===== config.mk =====
export PLATFORM = ihp-sg13g2
export DESIGN_NAME = pas_daemon_scheduler
export DESIGN_NICKNAME = d
export VERILOG_FILES = /design/src/rtl/pas_daemon_scheduler.sv
export SDC_FILE = /design/constraint.sdc
export NUM_CORES = 1
export LEC_CHECK = 0
export BUFFER_PORTS_ARGS = -buffer_cell sg13g2_buf_2
export CAP_MARGIN = 10
export CORE_ASPECT_RATIO = 0.7
export CORE_UTILIZATION = 45
export DETAILED_ROUTE_END_ITERATION = 16
export GPL_ROUTABILITY_DRIVEN = 0
export MAX_ROUTING_LAYER = Metal4
export PLACE_DENSITY = 0.79
export SLEW_MARGIN = 20
export SYNTH_ARGS = -nofsm -noshare
export SYNTH_HDL_FRONTEND = slang
export SYNTH_SLANG_ARGS = --single-unit

===== constraint.sdc =====
create_clock -name clk -period 1.5 [get_ports clk]
set_clock_uncertainty 0.15 [all_clocks]
set_input_delay 0.075 -clock clk [delete_from_list [all_inputs] [get_ports clk]]
set_output_delay 0.075 -clock clk [all_outputs]
set_load 0.01 [all_outputs]

===== src/rtl/pas_daemon_scheduler.sv =====
// Round-robin front end sharing one pas_daemons unit; energy trip drains the daemon, then holds a Landauer cool-down window.
// Latency: grant at t -> dmn_valid t+1 -> rsp t+2+DAEMON_LAT. Backpressure: req_ready is a combinational one-hot grant, zero outside RUN; responses have none.
// Optional: PAS_SCHED_STATS_EN enables the saturating sink_count; otherwise sink_count is tied to 0.
module pas_daemon_scheduler #(
  parameter int          NUM_REQ     = 4,
  parameter int          ID_W        = 2,
  parameter int          DAEMON_LAT  = 1,
  parameter logic [31:0] ENERGY_HI   = 32'hF0000000,
  parameter int          COOL_CYCLES = 16
) (
  input  logic                    clk,
  input  logic                    reset,
  input  logic [NUM_REQ-1:0]      req_valid,
  output logic [NUM_REQ-1:0]      req_ready,
  input  logic [NUM_REQ*32-1:0]   req_entropy,
  input  logic [NUM_REQ*32-1:0]   req_work,
  output logic                    dmn_valid,
  output logic [31:0]             dmn_entropy,
  output logic [31:0]             dmn_work,
  input  logic [1:0]              dmn_gate,
  input  logic [31:0]             dmn_energy,
  output logic                    rsp_valid,
  output logic [ID_W-1:0]         rsp_id,
  output logic [1:0]              rsp_gate,
  output logic                    landauer_req,
  output logic [1:0]              sched_state,
  output logic [15:0]             sink_count
);

  localparam int CNT_W = (COOL_CYCLES > 1) ? $clog2(COOL_CYCLES) : 1;

  localparam logic [1:0] ST_RUN   = 2'b00;
  localparam logic [1:0] ST_DRAIN = 2'b01;
  localparam logic [1:0] ST_COOL  = 2'b10;

  logic [1:0]               r_state;
  logic [ID_W-1:0]          r_ptr;
  logic [CNT_W-1:0]         r_cool_cnt;
  logic                     r_dmn_valid;
  logic [31:0]              r_dmn_entropy;
  logic [31:0]              r_dmn_work;
  logic [ID_W-1:0]          r_iss_id;
  logic [DAEMON_LAT-1:0]    r_tag_vld;
  logic [DAEMON_LAT*ID_W-1:0] r_tag_id;
  logic                     r_rsp_valid;
  logic [ID_W-1:0]          r_rsp_id;
  logic [1:0]               r_rsp_gate;

  logic                     w_run;
  logic                     w_grant_vld;
  logic                     w_hs;
  logic                     w_trip;
  logic                     w_drained;
  int                       w_grant_idx;
  int                       w_scan;
  logic [NUM_REQ-1:0]       w_ready;
  logic [31:0]              w_sel_entropy;
  logic [31:0]              w_sel_work;
  logic [ID_W-1:0]          w_ptr_nxt;
  logic [DAEMON_LAT:0]      w_tag_vld_in;
  logic [(DAEMON_LAT+1)*ID_W-1:0] w_tag_id_in;

  // Reset input gates the grant so req_ready is 0 while reset is held.
  assign w_run = (r_state == ST_RUN) & reset;

  always_comb begin
    w_grant_vld = 1'b0;
    w_grant_idx = 0;
    w_scan      = 0;
    for (int k = 0; k < NUM_REQ; k++) begin
      w_scan = int'(r_ptr) + k;
      if (w_scan >= NUM_REQ) w_scan = w_scan - NUM_REQ;
      for (int i = 0; i < NUM_REQ; i++) begin
        if (!w_grant_vld && (w_scan == i) && req_valid[i]) begin
          w_grant_vld = 1'b1;
          w_grant_idx = i;
        end
      end
    end
  end

  always_comb begin
    w_ready       = '0;
    w_sel_entropy = '0;
    w_sel_work    = '0;
    for (int i = 0; i < NUM_REQ; i++) begin
      if (w_grant_idx == i) begin
        w_sel_entropy = req_entropy[32*i +: 32];
        w_sel_work    = req_work[32*i +: 32];
        w_ready[i]    = w_run & w_grant_vld;
      end
    end
  end

  assign req_ready    = w_ready;
  assign w_hs         = w_run & w_grant_vld;
  assign w_ptr_nxt    = (w_grant_idx == NUM_REQ - 1) ? '0 : ID_W'(w_grant_idx + 1);
  assign w_trip       = dmn_energy > ENERGY_HI;
  assign w_drained    = !r_dmn_valid && !(|r_tag_vld);
  assign w_tag_vld_in = {r_tag_vld, r_dmn_valid};
  assign w_tag_id_in  = {r_tag_id, r_iss_id};

  always_ff @(posedge clk or negedge reset) begin
    if (!reset) begin
      r_state    <= ST_RUN;
      r_cool_cnt <= '0;
    end else begin
      case (r_state)
        ST_RUN: begin
          if (w_trip) r_state <= ST_DRAIN;
        end
        ST_DRAIN: begin
          if (w_drained) begin
            r_state    <= ST_COOL;
            r_cool_cnt <= CNT_W'(COOL_CYCLES - 1);
          end
        end
        ST_COOL: begin
          if (r_cool_cnt == '0) r_state <= ST_RUN;
          else                  r_cool_cnt <= r_cool_cnt - CNT_W'(1);
        end
        default: r_state <= ST_RUN;
      endcase
    end
  end

  always_ff @(posedge clk or negedge reset) begin
    if (!reset) begin
      r_ptr         <= '0;
      r_dmn_valid   <= 1'b0;
      r_dmn_entropy <= '0;
      r_dmn_work    <= '0;
      r_iss_id      <= '0;
    end else begin
      r_dmn_valid <= w_hs;
      if (w_hs) begin
        r_ptr         <= w_ptr_nxt;
        r_dmn_entropy <= w_sel_entropy;
        r_dmn_work    <= w_sel_work;
        r_iss_id      <= ID_W'(w_grant_idx);
      end
    end
  end

  // Tag shift register: the oldest stage lines up with dmn_gate for its sample.
  always_ff @(posedge clk or negedge reset) begin
    if (!reset) begin
      r_tag_vld <= '0;
      r_tag_id  <= '0;
    end else begin
      r_tag_vld <= w_tag_vld_in[DAEMON_LAT-1:0];
      r_tag_id  <= w_tag_id_in[DAEMON_LAT*ID_W-1:0];
    end
  end

  always_ff @(posedge clk or negedge reset) begin
    if (!reset) begin
      r_rsp_valid <= 1'b0;
      r_rsp_id    <= '0;
      r_rsp_gate  <= 2'b01;
    end else begin
      r_rsp_valid <= r_tag_vld[DAEMON_LAT-1];
      if (r_tag_vld[DAEMON_LAT-1]) begin
        r_rsp_id   <= r_tag_id[DAEMON_LAT*ID_W-1 -: ID_W];
        r_rsp_gate <= dmn_gate;
      end
    end
  end

  assign dmn_valid    = r_dmn_valid;
  assign dmn_entropy  = r_dmn_entropy;
  assign dmn_work     = r_dmn_work;
  assign rsp_valid    = r_rsp_valid;
  assign rsp_id       = r_rsp_id;
  assign rsp_gate     = r_rsp_gate;
  assign landauer_req = (r_state == ST_COOL);
  assign sched_state  = r_state;

`ifdef PAS_SCHED_STATS_EN
  logic [15:0] r_sink_count;

  always_ff @(posedge clk or negedge reset) begin
    if (!reset) begin
      r_sink_count <= '0;
    end else if (r_rsp_valid && (r_rsp_gate == 2'b00) && (r_sink_count != 16'hFFFF)) begin
      r_sink_count <= r_sink_count + 16'd1;
    end
  end

  assign sink_count = r_sink_count;
`else
  assign sink_count = 16'h0000;
`endif

endmodule


# After elaboration in Yosys (flattened, before gate mapping)
# Index checks and enable logic that the tools add are counted.
[op_classes]
n_lt_le_gt_ge = 5
addsub = 9
n_mul = 0
n_mux = 55
n_div = 0
eq_ne = 21
bitwise = 2
n_reduce_logical = 59
shift = 0
[op_table]
columns = ["operator", "count"]
rows = [
  ["32-bit two-way mux", 24],
  ["32-bit by 3-bit equality test with 1-bit output, second input constant", 10],
  ["32-bit by 2-bit equality test with 1-bit output, second input constant", 5],
  ["32-bit logical NOT", 5],
  ["32-bit greater-than comparator, second input constant", 1],
  ["1-bit logical AND", 32],
  ["1-bit two-way mux", 21],
  ["1-bit logical NOT", 17],
  ["2-bit two-way mux", 6],
  ["3-bit by 3-bit subtractor with 4-bit output, second input constant", 3],
  ["3-bit >= comparator, second input constant", 3],
  ["4-bit two-way mux", 2],
  ["4-bit case mux with 2 select lines", 1],
  ["2-bit by 2-bit adder with 3-bit output, second input constant", 2],
  ["2-bit inequality test, second input constant", 3],
  ["2-bit case mux with 3 select lines", 1],
  ["3-bit AND reduction", 2],
  ["4-bit logical NOT", 1],
  ["2-bit by 3-bit subtractor with 4-bit output, second input constant", 1],
  ["4-bit by 1-bit subtractor with 4-bit output, second input constant", 1],
  ["2-bit by 1-bit adder with 3-bit output, second input constant", 1],
  ["2-bit by 3-bit >= comparator with 1-bit output, second input constant", 1],
  ["2-bit adder, second input constant", 1],
  ["1-bit bitwise AND", 2],
  ["5 further kinds", 5],
]
[word_totals]
n_memories = 0
ram_bits = 0
input_bits = 296
register_bits = 83
out_inout_bits = 93
word_cells = 163
latchBits = 0
rom_bits = 0

# Depth between registers and ports, before layout
# Gate-level depths: netlist of run 1.
[depth]
ltp_word = 70
ltp_mapped = 9
ltp_nobuf = 5

# Worst setup path before layout of run 1
# Ideal clock, no wire load.
[synth_path]
path_type = "reg2reg"
from = "reg r_ptr[1]"
to = "reg r_dmn_work[13], in the netlist dmn_work[13]"
synth_period_minus_slack_ns = 1.210
required_ns = 1.223
arrival_time_ns = 0.933
setup_time_ns = 0.127
slack_ns = 0.290
path_stages_with_launch = 10
path_buffers = 4
path_cell_list = "dfrbpq_1 buf_8 nand2b_1 a21oi_1 a21o_1 buf_4 buf_16 buf_4 a221oi_1 a22oi_1"
[synth_via]
elab_chain_cells = 70
word_cells_on_any_way = 117
classes_between = "7 x add/sub; 4 x order compare; 15 x eq/ne; 39 x mux; 1 x bitwise; 51 x reduce/logical"
[synth_lines]
columns = ["item", "line", "rtl"]
rows = [
  ["from (decl)", "37", "logic [ID_W-1:0] r_ptr;"],
  ["from (signal assigned)", "137", "r_ptr <= w_ptr_nxt;"],
  ["2-bit by 3-bit subtractor with 4-bit output / 2-bit by 3-bit >= comparator with 1-bit output (equally long branches)", "72", "if (w_scan >= NUM_REQ) w_scan = w_scan - NUM_REQ;"],
  ["32-bit two-way mux", "72", ""],
  ["32-bit logical NOT", "74", "if (!w_grant_vld && (w_scan == i) && req_valid[i]) begin"],
  ["1-bit logical AND", "74", ""],
  ["1-bit two-way mux", "74", ""],
  ["1-bit logical NOT", "74", ""],
  ["1-bit logical AND (2 in a row)", "74", ""],
  ["1-bit two-way mux", "74", ""],
  ["(+48 left out)", "--", ""],
  ["1-bit logical NOT", "74", ""],
  ["1-bit logical AND (2 in a row)", "74", ""],
  ["1-bit two-way mux", "74", ""],
  ["1-bit logical NOT", "74", ""],
  ["1-bit logical AND (2 in a row)", "74", ""],
  ["32-bit two-way mux", "74", ""],
  ["32-bit logical NOT", "87", "if (w_grant_idx == i) begin"],
  ["32-bit two-way mux (4 in a row)", "87", ""],
  ["to (signal assigned)", "139", "r_dmn_work <= w_sel_work;"],
  ["to (decl)", "41", "logic [31:0] r_dmn_work;"],
]
# Several ways; a longest one is shown, not always the timed one.
# A chain may end at the register's enable or synchronous reset.

# Final worst setup path of run 1
[layout_path]
from = "reg r_ptr[1]"
to = "reg r_dmn_entropy[2], in the netlist dmn_entropy[2]"
[layout_via]
elab_chain_cells = 70
word_cells_on_any_way = 117
classes_between = "7 x add/sub; 4 x order compare; 15 x eq/ne; 39 x mux; 1 x bitwise; 51 x reduce/logical"
[layout_lines]
columns = ["item", "line", "rtl"]
rows = [
  ["2-bit by 3-bit subtractor with 4-bit output / 2-bit by 3-bit >= comparator with 1-bit output (equally long branches)", "72", ""],
  ["32-bit two-way mux", "72", ""],
  ["32-bit logical NOT", "74", ""],
  ["1-bit logical AND", "74", ""],
  ["1-bit two-way mux", "74", ""],
  ["1-bit logical NOT", "74", ""],
  ["1-bit logical AND (2 in a row)", "74", ""],
  ["1-bit two-way mux", "74", ""],
  ["(+48 left out)", "--", ""],
  ["1-bit logical NOT", "74", ""],
  ["1-bit logical AND (2 in a row)", "74", ""],
  ["1-bit two-way mux", "74", ""],
  ["1-bit logical NOT", "74", ""],
  ["1-bit logical AND (2 in a row)", "74", ""],
  ["32-bit two-way mux", "74", ""],
  ["32-bit logical NOT", "87", ""],
  ["32-bit two-way mux (4 in a row)", "87", ""],
  ["to (signal assigned)", "138", "r_dmn_entropy <= w_sel_entropy;"],
  ["to (decl)", "40", "logic [31:0] r_dmn_entropy;"],
]
# Several ways; a longest one is shown, not always the timed one.

==> flow_summary.toml, run 1 <==
[cts]
cts.sinks = 83
cts_tree = "built"
clockBufferDepth = 2
clk_pin_slew_worst_paths_ns = 0.03
htree_num_levels = 4
ctsRootBufferMaster = "buf_8"
clk_latency_ns = 0.30
cts_buffers = 17

[worst_setup_path]
r2r_cells = 9
rrSetupSlack_ns = -0.06
required_ns = 1.50
crit_chain = "buf_1 -> a221oi_1 -> buf_1 -> buf_8 -> buf_8 -> buf_8 -> buf_2 -> a221oi_1 -> a22oi_1"
cp-start-kind = "flip-flop"
endpoint = "dmn_entropy[2]$_DFFE_PN0P_"
critPathMaxFanout = 8
timing.rr.start = "r_ptr[1]$_DFFE_PN0P_"
crit_path_top_delay_cell = "a221oi_1"
r2r-end = "dmn_entropy[2]$_DFFE_PN0P_"
critPathLaunch = "r_ptr[1]$_DFFE_PN0P_"
critPathMaxStageDelay_ns = 0.25
critPathKind = "reg2reg"
arrival_ns = 1.57
end_kind = "flip-flop"
worst_path_most_repeated_cell = "buf_8"

[timing]
setup_slack_ns = -0.0626
finalSetupViolCount = 10
max_slew.worst_pin.slew_ns = 0.281
layout_min_cycle_time_ns = 1.56
finalHoldViolCount = 2
slew-limit-headroom_pct = 88.8
max_clock_freq_mhz = 640
slew_violations = 0
period_share_pct = 104
rsz0062_at_grt = "yes"
timing.hold.ws_ns = -0.0215
tns_ns = -0.281
fanout_violations = 1

[route]
vias_per_cell = 6.70
post_drt_wl_per_cell_microns = 37.1
postRouteAntennaNets = 0
dr.pass1.iters = 5
drcViolationCount = 0
drt-total-wl_mm = 50.9
drt_iter0_drc = 1231
vias = 9174

[logic_synthesis]
synth_cell_types = 27
ys_ff_latch = 83
ys_warn_count = 1
avgSynthCellArea_sq_um = 15.1
synth_cells = 646
ys.flop_type = "dfrbpq_1"
syn-cell-area_sq_mm = 0.00978
ys_seq_area_share_pct = 41.6

[power]
ir_drop_mv = 15.9
power.leakage_uw = 0.425
pwr_density_cell_mw_per_mm2 = 680

[placement]
dp_hpwl_mm = 27.2
numPortBuffers = 372
place_inst = 1069

[grt]
track_usage_pct = 25.2
grt_pass1_wl_mm = 66.5
antenna_found_initial = 0
grt_max_degree = 17
grt.overflow.total = 0
grt_pass1_vias = 8466

[die]
row_count = 32
fp.dieW_microns = 211
core-area_sq_mm = 0.0213
die_y_microns = 158
pin_count = 389
tapCellCount = 0
start_util_pct = 46.0
fp.dieArea_sq_mm = 0.0334

[final_layout]
drive_gt1_share_pct = 33.2
n_antenna_cell = 0
layoutNonFillerInstCount = 1369
area_delta_synth_final_pct = 87.8
fillers = 601
fin_nets = 1654

[worst_hold_path]
min_from = "req_work[102]"
hp-class = "in2reg"

[flow_run]
max_cap_violations = 0

[run_status]
violations = "negative hold slack, max-fanout violations, negative setup slack"
outcome = "complete, but fails checks"
cells in the mapped netlist, types with 6 or more instances:
library cell	instances	share of area (%)
dfrbpq_1	83	42
a21oi_1	78	7.2
inv_1	71	4.0
nand2_1	71	5.3
nor3_1	69	6.4
a221oi_1	66	9.8
a22oi_1	64	7.1
buf_1	24	1.8
buf_2	24	2.2
buf_8	16	3.9
buf_4	13	1.9
o21ai_1	13	1.2
nor2_1	8	0.59
nand2b_1	7	0.65
nor4_1	7	0.78
buf_16	6	2.8
nor2b_1	6	0.56
worst min-delay path by stage:
stage,cells after the start,end,slack [ns]
after floorplan,1,rsp_gate[0]$_DFFE_PN1P_,-0.003
after global placement,0,r_tag_id[1]$_DFF_PN0_,0.05
after detailed placement,0,r_tag_id[0]$_DFF_PN0_,0.05
after CTS,5,dmn_entropy[20]$_DFFE_PN0P_,-0.09
after global routing,5,dmn_entropy[25]$_DFFE_PN0P_,0.01
final,5,dmn_work[6]$_DFFE_PN0P_,-0.02
cells by family after synthesis:
group	count (synthesis)	share of synthesized area, %
buffers and inverters	156	16.7
multiplexers	3	0.557
AO/OA/AOI/OAI	224	25.8
other	1	0.0742
flip-flops	83	41.6
AND/OR/NAND/NOR	179	15.3
metrics by stage:
stage               worst slack (ns)  total power, uW  hold slack [ns]  instance area, sq um  util (%)
finish                       -0.0626            12500          -0.0215                 18400      86.4
global route                  -0.111            12900           0.0128                 18400      86.4
CTS                          -0.0207            11600          -0.0879                 17700      83.2
floorplan                      0.290             7260         -0.00288                  9890         -
detailed placement             0.103             8750           0.0489                 13100      61.6
global placement               0.116             8660           0.0453                 13100      61.6
routing by layer:
layer,wire length [microns],track usage (%),part of all wire [%]
Metal2,23000,46.7,45
Metal5,0,-,0
Metal3,20000,25.5,39
Metal4,7820,3.43,15
where the power goes:
part / internal (uW) / switching, uW
Clock: 1620 / 782
Sequential: 4430 / 505
Combinational: 2330 / 2820
worst max-delay path, delay by kind of cell (launching register included):
kind | cells | cell delay, ns
buffers and inverters | 6 | 0.58
AOI/OAI and AO/OA | 3 | 0.48
DFF | 1 | 0.21
final cells by class:
class                   count  area, sq um  area share, %
repair buffers            761         8830           48.1
multi-input cells         406         4120           22.4
flip-flops and latches     83         4070           22.2
clock buffers              17          749           4.08
inverters                  73          405           2.20
tie cells                  16          116          0.632
clock inverters            13         70.8          0.385
cells in the final DEF (no fill, tap or decap), types with 2 or more instances in the layout:
master	netlist	final
nand2_1	71	71
buf_4	13	8
buf_16	6	16
nor2_1	8	7
nand4_1	3	3
tielo	1	16
buf_1	24	92
dlygate4sd3_1	0	251
nor4_1	7	7
nor3_1	69	68
inv_2	2	4
buf_2	24	394
inv_1	71	82
nand3_1	3	3
a22oi_1	64	64
a21o_1	2	2
dfrbpq_2	0	4
nand2b_1	7	7
dfrbpq_1	83	79
nor2b_2	0	4
nor2b_1	6	2
buf_8	16	17
o21ai_1	13	13
a21oi_2	1	5
mux2_1	3	3
a21oi_1	78	74
a221oi_1	66	66
and2_1	3	3
what timing repair did:
action | 4_1_cts | 5_1_grt
gates cloned | 0 | 0
setup buffers | 12 | 10
endpoints found under the setup margin | 4 | 60
resized for setup | 13 | 39
pin swaps | 3 | 20
hold buffers | 223 | 29
endpoints found under the hold margin | 68 | 29
registers in the layout, indices dropped and copies added (netlist names):
signal	flops
sched_state	2
dmn_valid	1
rsp_gate	2
r_iss_id	2
dmn_work	32
dmn_entropy	32
rsp_id	2
rsp_valid	1
r_cool_cnt	4
r_ptr	2
r_tag_id	2
r_tag_vld	1
No activity file was read; power rests on OpenSTA's default activity.
==> run 2: changes to the inputs <==
ABC_AREA = 1   (was unset)
ABC_CLOCK_PERIOD_IN_PS = 1500   (was unset)
CORE_UTILIZATION = 48   (was 45)
PLACE_DENSITY = 0.8   (was 0.79)
==> run 2 against run 1 <==
The flow now stops in global routing. Synthesized cell count is 38% higher. Synthesized area is 19% higher.
==> flow_summary.toml, run 2 <==
[run_status]
outcome = "did not finish"
failing_step = "global routing"
tool.error = "[ERROR DPL-0033] detailed placement checks failed during check placement."

[placement]
dp_hpwl_mm = 32.8
numPortBuffers = 372
placed_area_sq_mm = 0.0163

[cts]
cts_buffers = 17
cts.sinks = 83
ctsRootBufferMaster = "buf_8"
clockBufferDepth = 2
htree_num_levels = 4

[logic_synthesis]
syn-cell-area_sq_mm = 0.0116
avgSynthCellArea_sq_um = 13.0
ys_ff_latch = 83
synth_cell_types = 27
synth.area.top_cells = "dfrbpq_1 (35%), nand3_1 (15%), nor2b_1 (13%)"
synth.most_common_cell = "nand3_1"
ys_seq_area_share_pct = 35.0
ys_warn_count = 1
synth_common_cells = "nand3_1 (195), nor2b_1 (169), dfrbpq_1 (83)"
ys.flop_type = "dfrbpq_1"
yosysTopAreaCellShare_pct = 35.0
synth_cells = 893
post-synth-top-area-cell = "dfrbpq_1"

[die]
die_y_microns = 165
start_util_pct = 48.8
fp.dieW_microns = 221
row_count = 34
pin_count = 389

[grt]
grt_max_degree = 17
antenna_found_initial = 0

[timing]
worst_endpoint_kind = "register data pin"
grt-worst-endpoint = "dmn_entropy[29]$_DFFE_PN0P_/D"
[run 2: metrics by stage]
stage                     setup WS (ns)  instances  hold WS, ns
after global placement           -0.467       1372       0.0448
after floorplan                  -0.237        908     -0.00288
after detailed placement         -0.552       1374       0.0546
after CTS                        -0.579       1701      0.00633
[run 2: cell families after synthesis]
kind of cell / after synthesis / share of synthesized area [%]
mux: 4 / 0.624
buf+inv: 132 / 11.5
other cells: 1 / 0.0624
xor+xnor: 1 / 0.125
compound gates: 14 / 1.17
flops: 83 / 35.0
simple gates: 658 / 51.5
[run 2: timing repair]
item / 4_1_cts
pin swaps: 31
resized for setup: 112
endpoints found under the setup margin: 73
hold endpoints to repair: 68
setup buffers: 55
hold buffers: 257
==> run 3: changes to the inputs <==
CORE_ASPECT_RATIO = unset   (was 0.7)
CORE_UTILIZATION = 40   (was 48)
MAX_ROUTING_LAYER = unset   (was Metal4)
PLACE_DENSITY = unset   (was 0.8)
PLACE_DENSITY_LB_ADDON = 0.15   (was unset)
==> run 3 against run 2 <==
The flow now finishes, with violations (max-fanout violations, negative setup slack). Synthesized area did not move. Synthesized cell count did not move.
==> flow_summary.toml, run 3 <==
[logic_synthesis]
synth.area.top_cells = "dfrbpq_1 (35%), nand3_1 (15%), nor2b_1 (13%)"
post-synth-top-area-cell = "dfrbpq_1"
ys_warn_count = 1
ys.flop_type = "dfrbpq_1"
syn-cell-area_sq_mm = 0.0116
ys_ff_latch = 83
avgSynthCellArea_sq_um = 13.0
synth_cells = 893
synth_common_cells = "nand3_1 (195), nor2b_1 (169), dfrbpq_1 (83)"
yosysTopAreaCellShare_pct = 35.0
ys_seq_area_share_pct = 35.0
synth_cell_types = 27
synth.most_common_cell = "nand3_1"

[timing]
setup_slack_ns = -0.792
fanout_violations = 1
finalHoldViolCount = 0
max_clock_freq_mhz = 436
slew_violations = 0
max_slew.worst_pin.slew_ns = 0.259
finalSetupViolCount = 73
period_share_pct = 153
slew-limit-headroom_pct = 89.7
timing.hold.ws_ns = 0.0673
rsz0062_at_grt = "yes"
layout_min_cycle_time_ns = 2.29

[power]
pwr_density_cell_mw_per_mm2 = 984
p_sw_uw = 8430
p_clk_share_pct = 10.3
power.leakage_uw = 0.612
p_int_uw = 14800
swShare_pct = 36.3
p_total_uw = 23300
p_comb_share_pct = 68.8
ir_drop_mv = 24.7
pwr-share-seq_pct = 21.0

[final_layout]
n_antenna_cell = 0
layoutNonFillerInstCount = 1734
fin_nets = 2019
final_common_cell = "buf_2"
fin_util_pct = 83.6
drive_gt1_share_pct = 37.4
layout_common_cells = "buf_2 (411), dlygate4sd3_1 (261), nand3_1 (195)"
fillers = 933
area_delta_synth_final_pct = 103

[die]
row_count = 44
fp.dieArea_sq_mm = 0.0422
tapCellCount = 0
start_util_pct = 41.1
pin_count = 389
die_y_microns = 205
fp.dieW_microns = 205
core-area_sq_mm = 0.0283

[worst_setup_path]
required_ns = 1.27
critPathMaxFanout = 5
cp-start-kind = "flip-flop"
rrSetupSlack_ns = -0.79
critPathKind = "reg2out"
r2r-end = "dmn_entropy[25]$_DFFE_PN0P_"
end_kind = "output port"
timing.rr.start = "r_ptr[0]$_DFFE_PN0P_"
arrival_ns = 2.07
r2r_cells = 18

[grt]
grt.overflow.total = 0
grt_max_degree = 17
grt_pass1_vias = 10100
track_usage_pct = 17.1
grt_pass1_wl_mm = 79.5
antenna_found_initial = 0

[worst_hold_path]
min_from = "r_iss_id[0]$_DFFE_PN0P_"
holdPathEnd = "r_tag_id[0]$_DFF_PN0_"
hp-class = "reg2reg"
holdPathStages = 0

[cts]
cts_buffers = 17
clk_latency_ns = 0.30
cts.sinks = 83
ctsRootBufferMaster = "buf_8"
cts_tree = "built"
clk_pin_slew_worst_paths_ns = 0.03
clockBufferDepth = 2
htree_num_levels = 4

[placement]
place_inst = 1381
numPortBuffers = 372
dp_slack_ns = -0.682
dp_hpwl_mm = 33.0

[route]
drt_iter0_drc = 891
postRouteAntennaNets = 0
dr.pass1.iters = 5
vias_per_cell = 6.04
post_drt_wl_per_cell_microns = 32.9
drcViolationCount = 0
vias = 10500
drt-total-wl_mm = 57.1

[run_status]
violations = "max-fanout violations, negative setup slack"
outcome = "complete, but fails checks"

[flow_run]
max_cap_violations = 0
## run 3: worst max-delay path, stage by stage, from the launching register on
cell and delay, ns:
dfrbpq_2 0.22, xnor2_1 0.14, buf_2 0.11, a21oi_2 0.07
nand4_1 0.16, nor3_2 0.13, buf_1 0.12, nand4_1 0.15
buf_1 0.12, nor3_2 0.11, buf_2 0.11, a21oi_2 0.06
buf_8 0.11, nor2_2 0.07, buf_2 0.11
## run 3: power groups by stage
| stage | Sequential [uW] | Clock [uW] | Combinational, uW |
|---|---|---|---|
| CTS | 4840 | 2410 | 14100 |
| detailed placement | 4850 | 0 | 11600 |
| finish | 4870 | 2380 | 16000 |
| floorplan | 4910 | 0 | 6940 |
| global route | 4940 | 2510 | 16800 |
| global placement | 4830 | 0 | 11500 |
## run 3: final cells by class
| type | instances | area (sq um) | share of cell area [%] |
|---|---|---|---|
| multi-input cells | 677 | 6480 | 27.4 |
| repair buffers | 887 | 11900 | 50.3 |
| flip-flops and latches | 83 | 4070 | 17.2 |
| clock buffers | 17 | 749 | 3.17 |
| clock inverters | 13 | 70.8 | 0.300 |
| inverters | 41 | 261 | 1.11 |
| tie cells | 16 | 116 | 0.492 |
## run 3: cell families (layout without fill, tap and decap cells)
logic type / Yosys count / after routing / share of synthesized area, %
AOI/OAI and AO/OA: 14 / 14 / 1.17
xor gates and xnor gates: 1 / 1 / 0.125
buffers and inverters: 132 / 958 / 11.5
DFF: 83 / 83 / 35.0
muxes: 4 / 4 / 0.624
other: 1 / 16 / 0.0624
and+or+nand+nor: 658 / 658 / 51.5
## run 3: through the flow
step           instance area, sq um  TNS [ns]
2_1_floorplan                 11900    -14.37
3_3_place_gp                  16500    -31.45
3_5_place_dp                  16500    -35.81
4_1_cts                       23000    -38.22
5_1_grt                       23600    -60.04
6_report                      23600    -52.18
## run 3: what timing repair did
| action | 4_1_cts | 5_1_grt |
|---|---|---|
| endpoints found under the hold margin | 68 | 0 |
| pin swaps | 43 | 47 |
| gates resized for setup | 140 | 67 |
| hold buffers | 262 | 0 |
| setup buffers | 52 | 28 |
| endpoints found under the setup margin | 73 | 74 |
## run 3: worst max path at each step
stage               slack [ns]  cells past startpoint                 start                     endpoint
global route             -0.90                     18  r_ptr[1]$_DFFE_PN0P_                 req_ready[1]
detailed placement       -0.68                     17  r_ptr[1]$_DFFE_PN0P_  dmn_entropy[28]$_DFFE_PN0P_
global placement         -0.50                     15  r_ptr[0]$_DFFE_PN0P_      dmn_work[7]$_DFFE_PN0P_
CTS                      -0.67                     15  r_ptr[0]$_DFFE_PN0P_                 req_ready[2]
finish                   -0.79                     14  r_ptr[0]$_DFFE_PN0P_                 req_ready[3]
floorplan                -0.24                     18  r_ptr[0]$_DFFE_PN0P_  dmn_entropy[11]$_DFFE_PN0P_
## run 3: routing by layer
layer,part of all wire (%),routed length [microns],up-vias,GRT usage (%)
Metal1,-,-,4687,-
Metal2,47,26700,4911,42.9
Metal3,39,22500,848,24.1
Metal4,13,7610,20,3.87
Metal5,0.41,236,-,0.142
==> run 4: changes to the inputs <==
ABC_AREA = 0   (was 1)
==> run 4 against run 3 <==
Flip-flop and latch count unchanged. Wire length decreased by 18%. Utilization decreased by 4.8 points. Highest routed layer unchanged. First-iteration DRC count increased by 8.2%. The run still ends with max-fanout violations, negative setup slack unresolved. Clock power about the same. Critical path depth decreased by 7.
==> flow_summary.toml, run 4 (synthesis gave the netlist of run 1 again) <==
[run_status]
outcome = "complete, but fails checks"
violations = "max-fanout violations, negative setup slack"

[worst_setup_path]
rrSetupSlack_ns = 0
timing.rr.start = "r_ptr[1]$_DFFE_PN0P_"
r2r_cells = 9
cp-start-kind = "flip-flop"
critPathMaxFanout = 6
r2r-end = "dmn_work[27]$_DFFE_PN0P_"
critPathKind = "reg2out"
arrival_ns = 1.29
required_ns = 1.27
end_kind = "output port"

[placement]
dp_slack_ns = -0.0954
numPortBuffers = 372
place_inst = 1063
dp_hpwl_mm = 27.2

[worst_hold_path]
min_from = "dmn_energy[4]"
holdPathStages = 5
hp-class = "in2reg"
holdPathEnd = "sched_state[0]$_DFFE_PN0P_"

[power]
power.leakage_uw = 0.543
pwr_density_cell_mw_per_mm2 = 653
p_clk_share_pct = 19.7
p_sw_uw = 3760
ir_drop_mv = 9.24
p_int_uw = 8380
swShare_pct = 31.0
pwr-share-seq_pct = 39.9
p_comb_share_pct = 40.4

[final_layout]
area_delta_synth_final_pct = 90.1
layoutNonFillerInstCount = 1385
final_common_cell = "buf_2"
layout_common_cells = "buf_2 (404), dlygate4sd3_1 (267), inv_1 (84)"
fin_util_pct = 78.8
fillers = 857
fin_nets = 1669
drive_gt1_share_pct = 33.3

[die]
start_util_pct = 41.5
tapCellCount = 0
die_y_microns = 191
pin_count = 389
fp.dieArea_sq_mm = 0.0366
row_count = 40
fp.dieW_microns = 191
core-area_sq_mm = 0.0236

[grt]
antenna_found_initial = 1
grt_max_degree = 17
grt.overflow.total = 0
grt_pass1_wl_mm = 60.7
grt_pass1_vias = 7899
track_usage_pct = 15.0

[flow_run]
max_cap_violations = 0

[cts]
cts_tree = "built"
clk_pin_slew_worst_paths_ns = 0.03
clk_latency_ns = 0.30
cts_buffers = 17
cts.sinks = 83
htree_num_levels = 4
ctsRootBufferMaster = "buf_8"
clockBufferDepth = 2

[route]
drt_iter0_drc = 964
vias_per_cell = 6.28
drcViolationCount = 0
post_drt_wl_per_cell_microns = 33.6
dr.pass1.iters = 5
drt-total-wl_mm = 46.6
postRouteAntennaNets = 0
vias = 8696

[timing]
fanout_violations = 1
layout_min_cycle_time_ns = 1.51
period_share_pct = 101
finalHoldViolCount = 0
slew-limit-headroom_pct = 90.0
slew_violations = 0
setup_slack_ns = -0.0146
tns_ns = -0.0146
max_slew.worst_pin.slew_ns = 0.251
rsz0062_at_grt = "yes"
finalSetupViolCount = 1
timing.hold.ws_ns = 0.0220
max_clock_freq_mhz = 660
==> run 4: layout make-up <==
class | instances | area (sq um) | area share (%)
clock buffer | 17 | 749 | 4.03
inverter | 73 | 401 | 2.16
clock inverter | 13 | 70.8 | 0.381
antenna | 1 | 5.44 | 0.0293
multi-input combinational | 406 | 4110 | 22.1
timing repair buffer | 776 | 9070 | 48.8
tie | 16 | 116 | 0.625
sequential | 83 | 4070 | 21.9
==> run 4: worst max-delay path by stage <==
stage / endpoint / cells past startpoint / from / slack [ns]
3_5_place_dp: dmn_entropy[30]$_DFFE_PN0P_ / 7 / r_ptr[1]$_DFFE_PN0P_ / -0.1
2_1_floorplan: dmn_work[13]$_DFFE_PN0P_ / 9 / r_ptr[1]$_DFFE_PN0P_ / 0.29
5_1_grt: req_ready[3] / 7 / r_ptr[1]$_DFFE_PN0P_ / -0.09
3_3_place_gp: dmn_entropy[30]$_DFFE_PN0P_ / 7 / r_ptr[1]$_DFFE_PN0P_ / -0.07
6_report: req_ready[3] / 7 / r_ptr[1]$_DFFE_PN0P_ / -0.01
4_1_cts: req_ready[3] / 7 / r_ptr[1]$_DFFE_PN0P_ / -0.02
==> run 4: what timing repair did <==
action                                  4_1_cts  5_1_grt
endpoints found under the setup margin       26       57
gates resized for setup                      14       33
pin swaps                                     2        8
setup buffers                                 9       18
hold buffers                                222       46
endpoints found under the hold margin        68       42
==> run 4: power by group through the flow <==
stage          combinational, uW  sequential (uW)  clock (uW)
2_1_floorplan               2350             4910           0
3_3_place_gp                3890             4800           0
3_5_place_dp                3940             4800           0
4_1_cts                     4380             4810        2410
5_1_grt                     5280             4920        2500
6_report                    4910             4850        2390
==> run 4: per-layer routing <==
metal   wire length (microns)  global-route usage [%]
Metal3                  18300                    21.8
Metal4                   5970                    3.18
Metal5                    115                       0
Metal2                  22200                    37.0
==> run 4: stage by stage <==
stage,area [sq um],power [uW]
after floorplan,9890,7260
after global placement,13000,8700
after detailed placement,13000,8740
after CTS,17600,11600
after global routing,18600,12700
final,18600,12100
==> run 4: critical path, cell delays in order, from the launching register on <==
cell,delay (ns)
dfrbpq_2,0.22
buf_8,0.09
nand2b_1,0.08
nand2_1,0.06
a221oi_1,0.17
nor2b_2,0.17
nor2b_2,0.12
buf_2,0.09
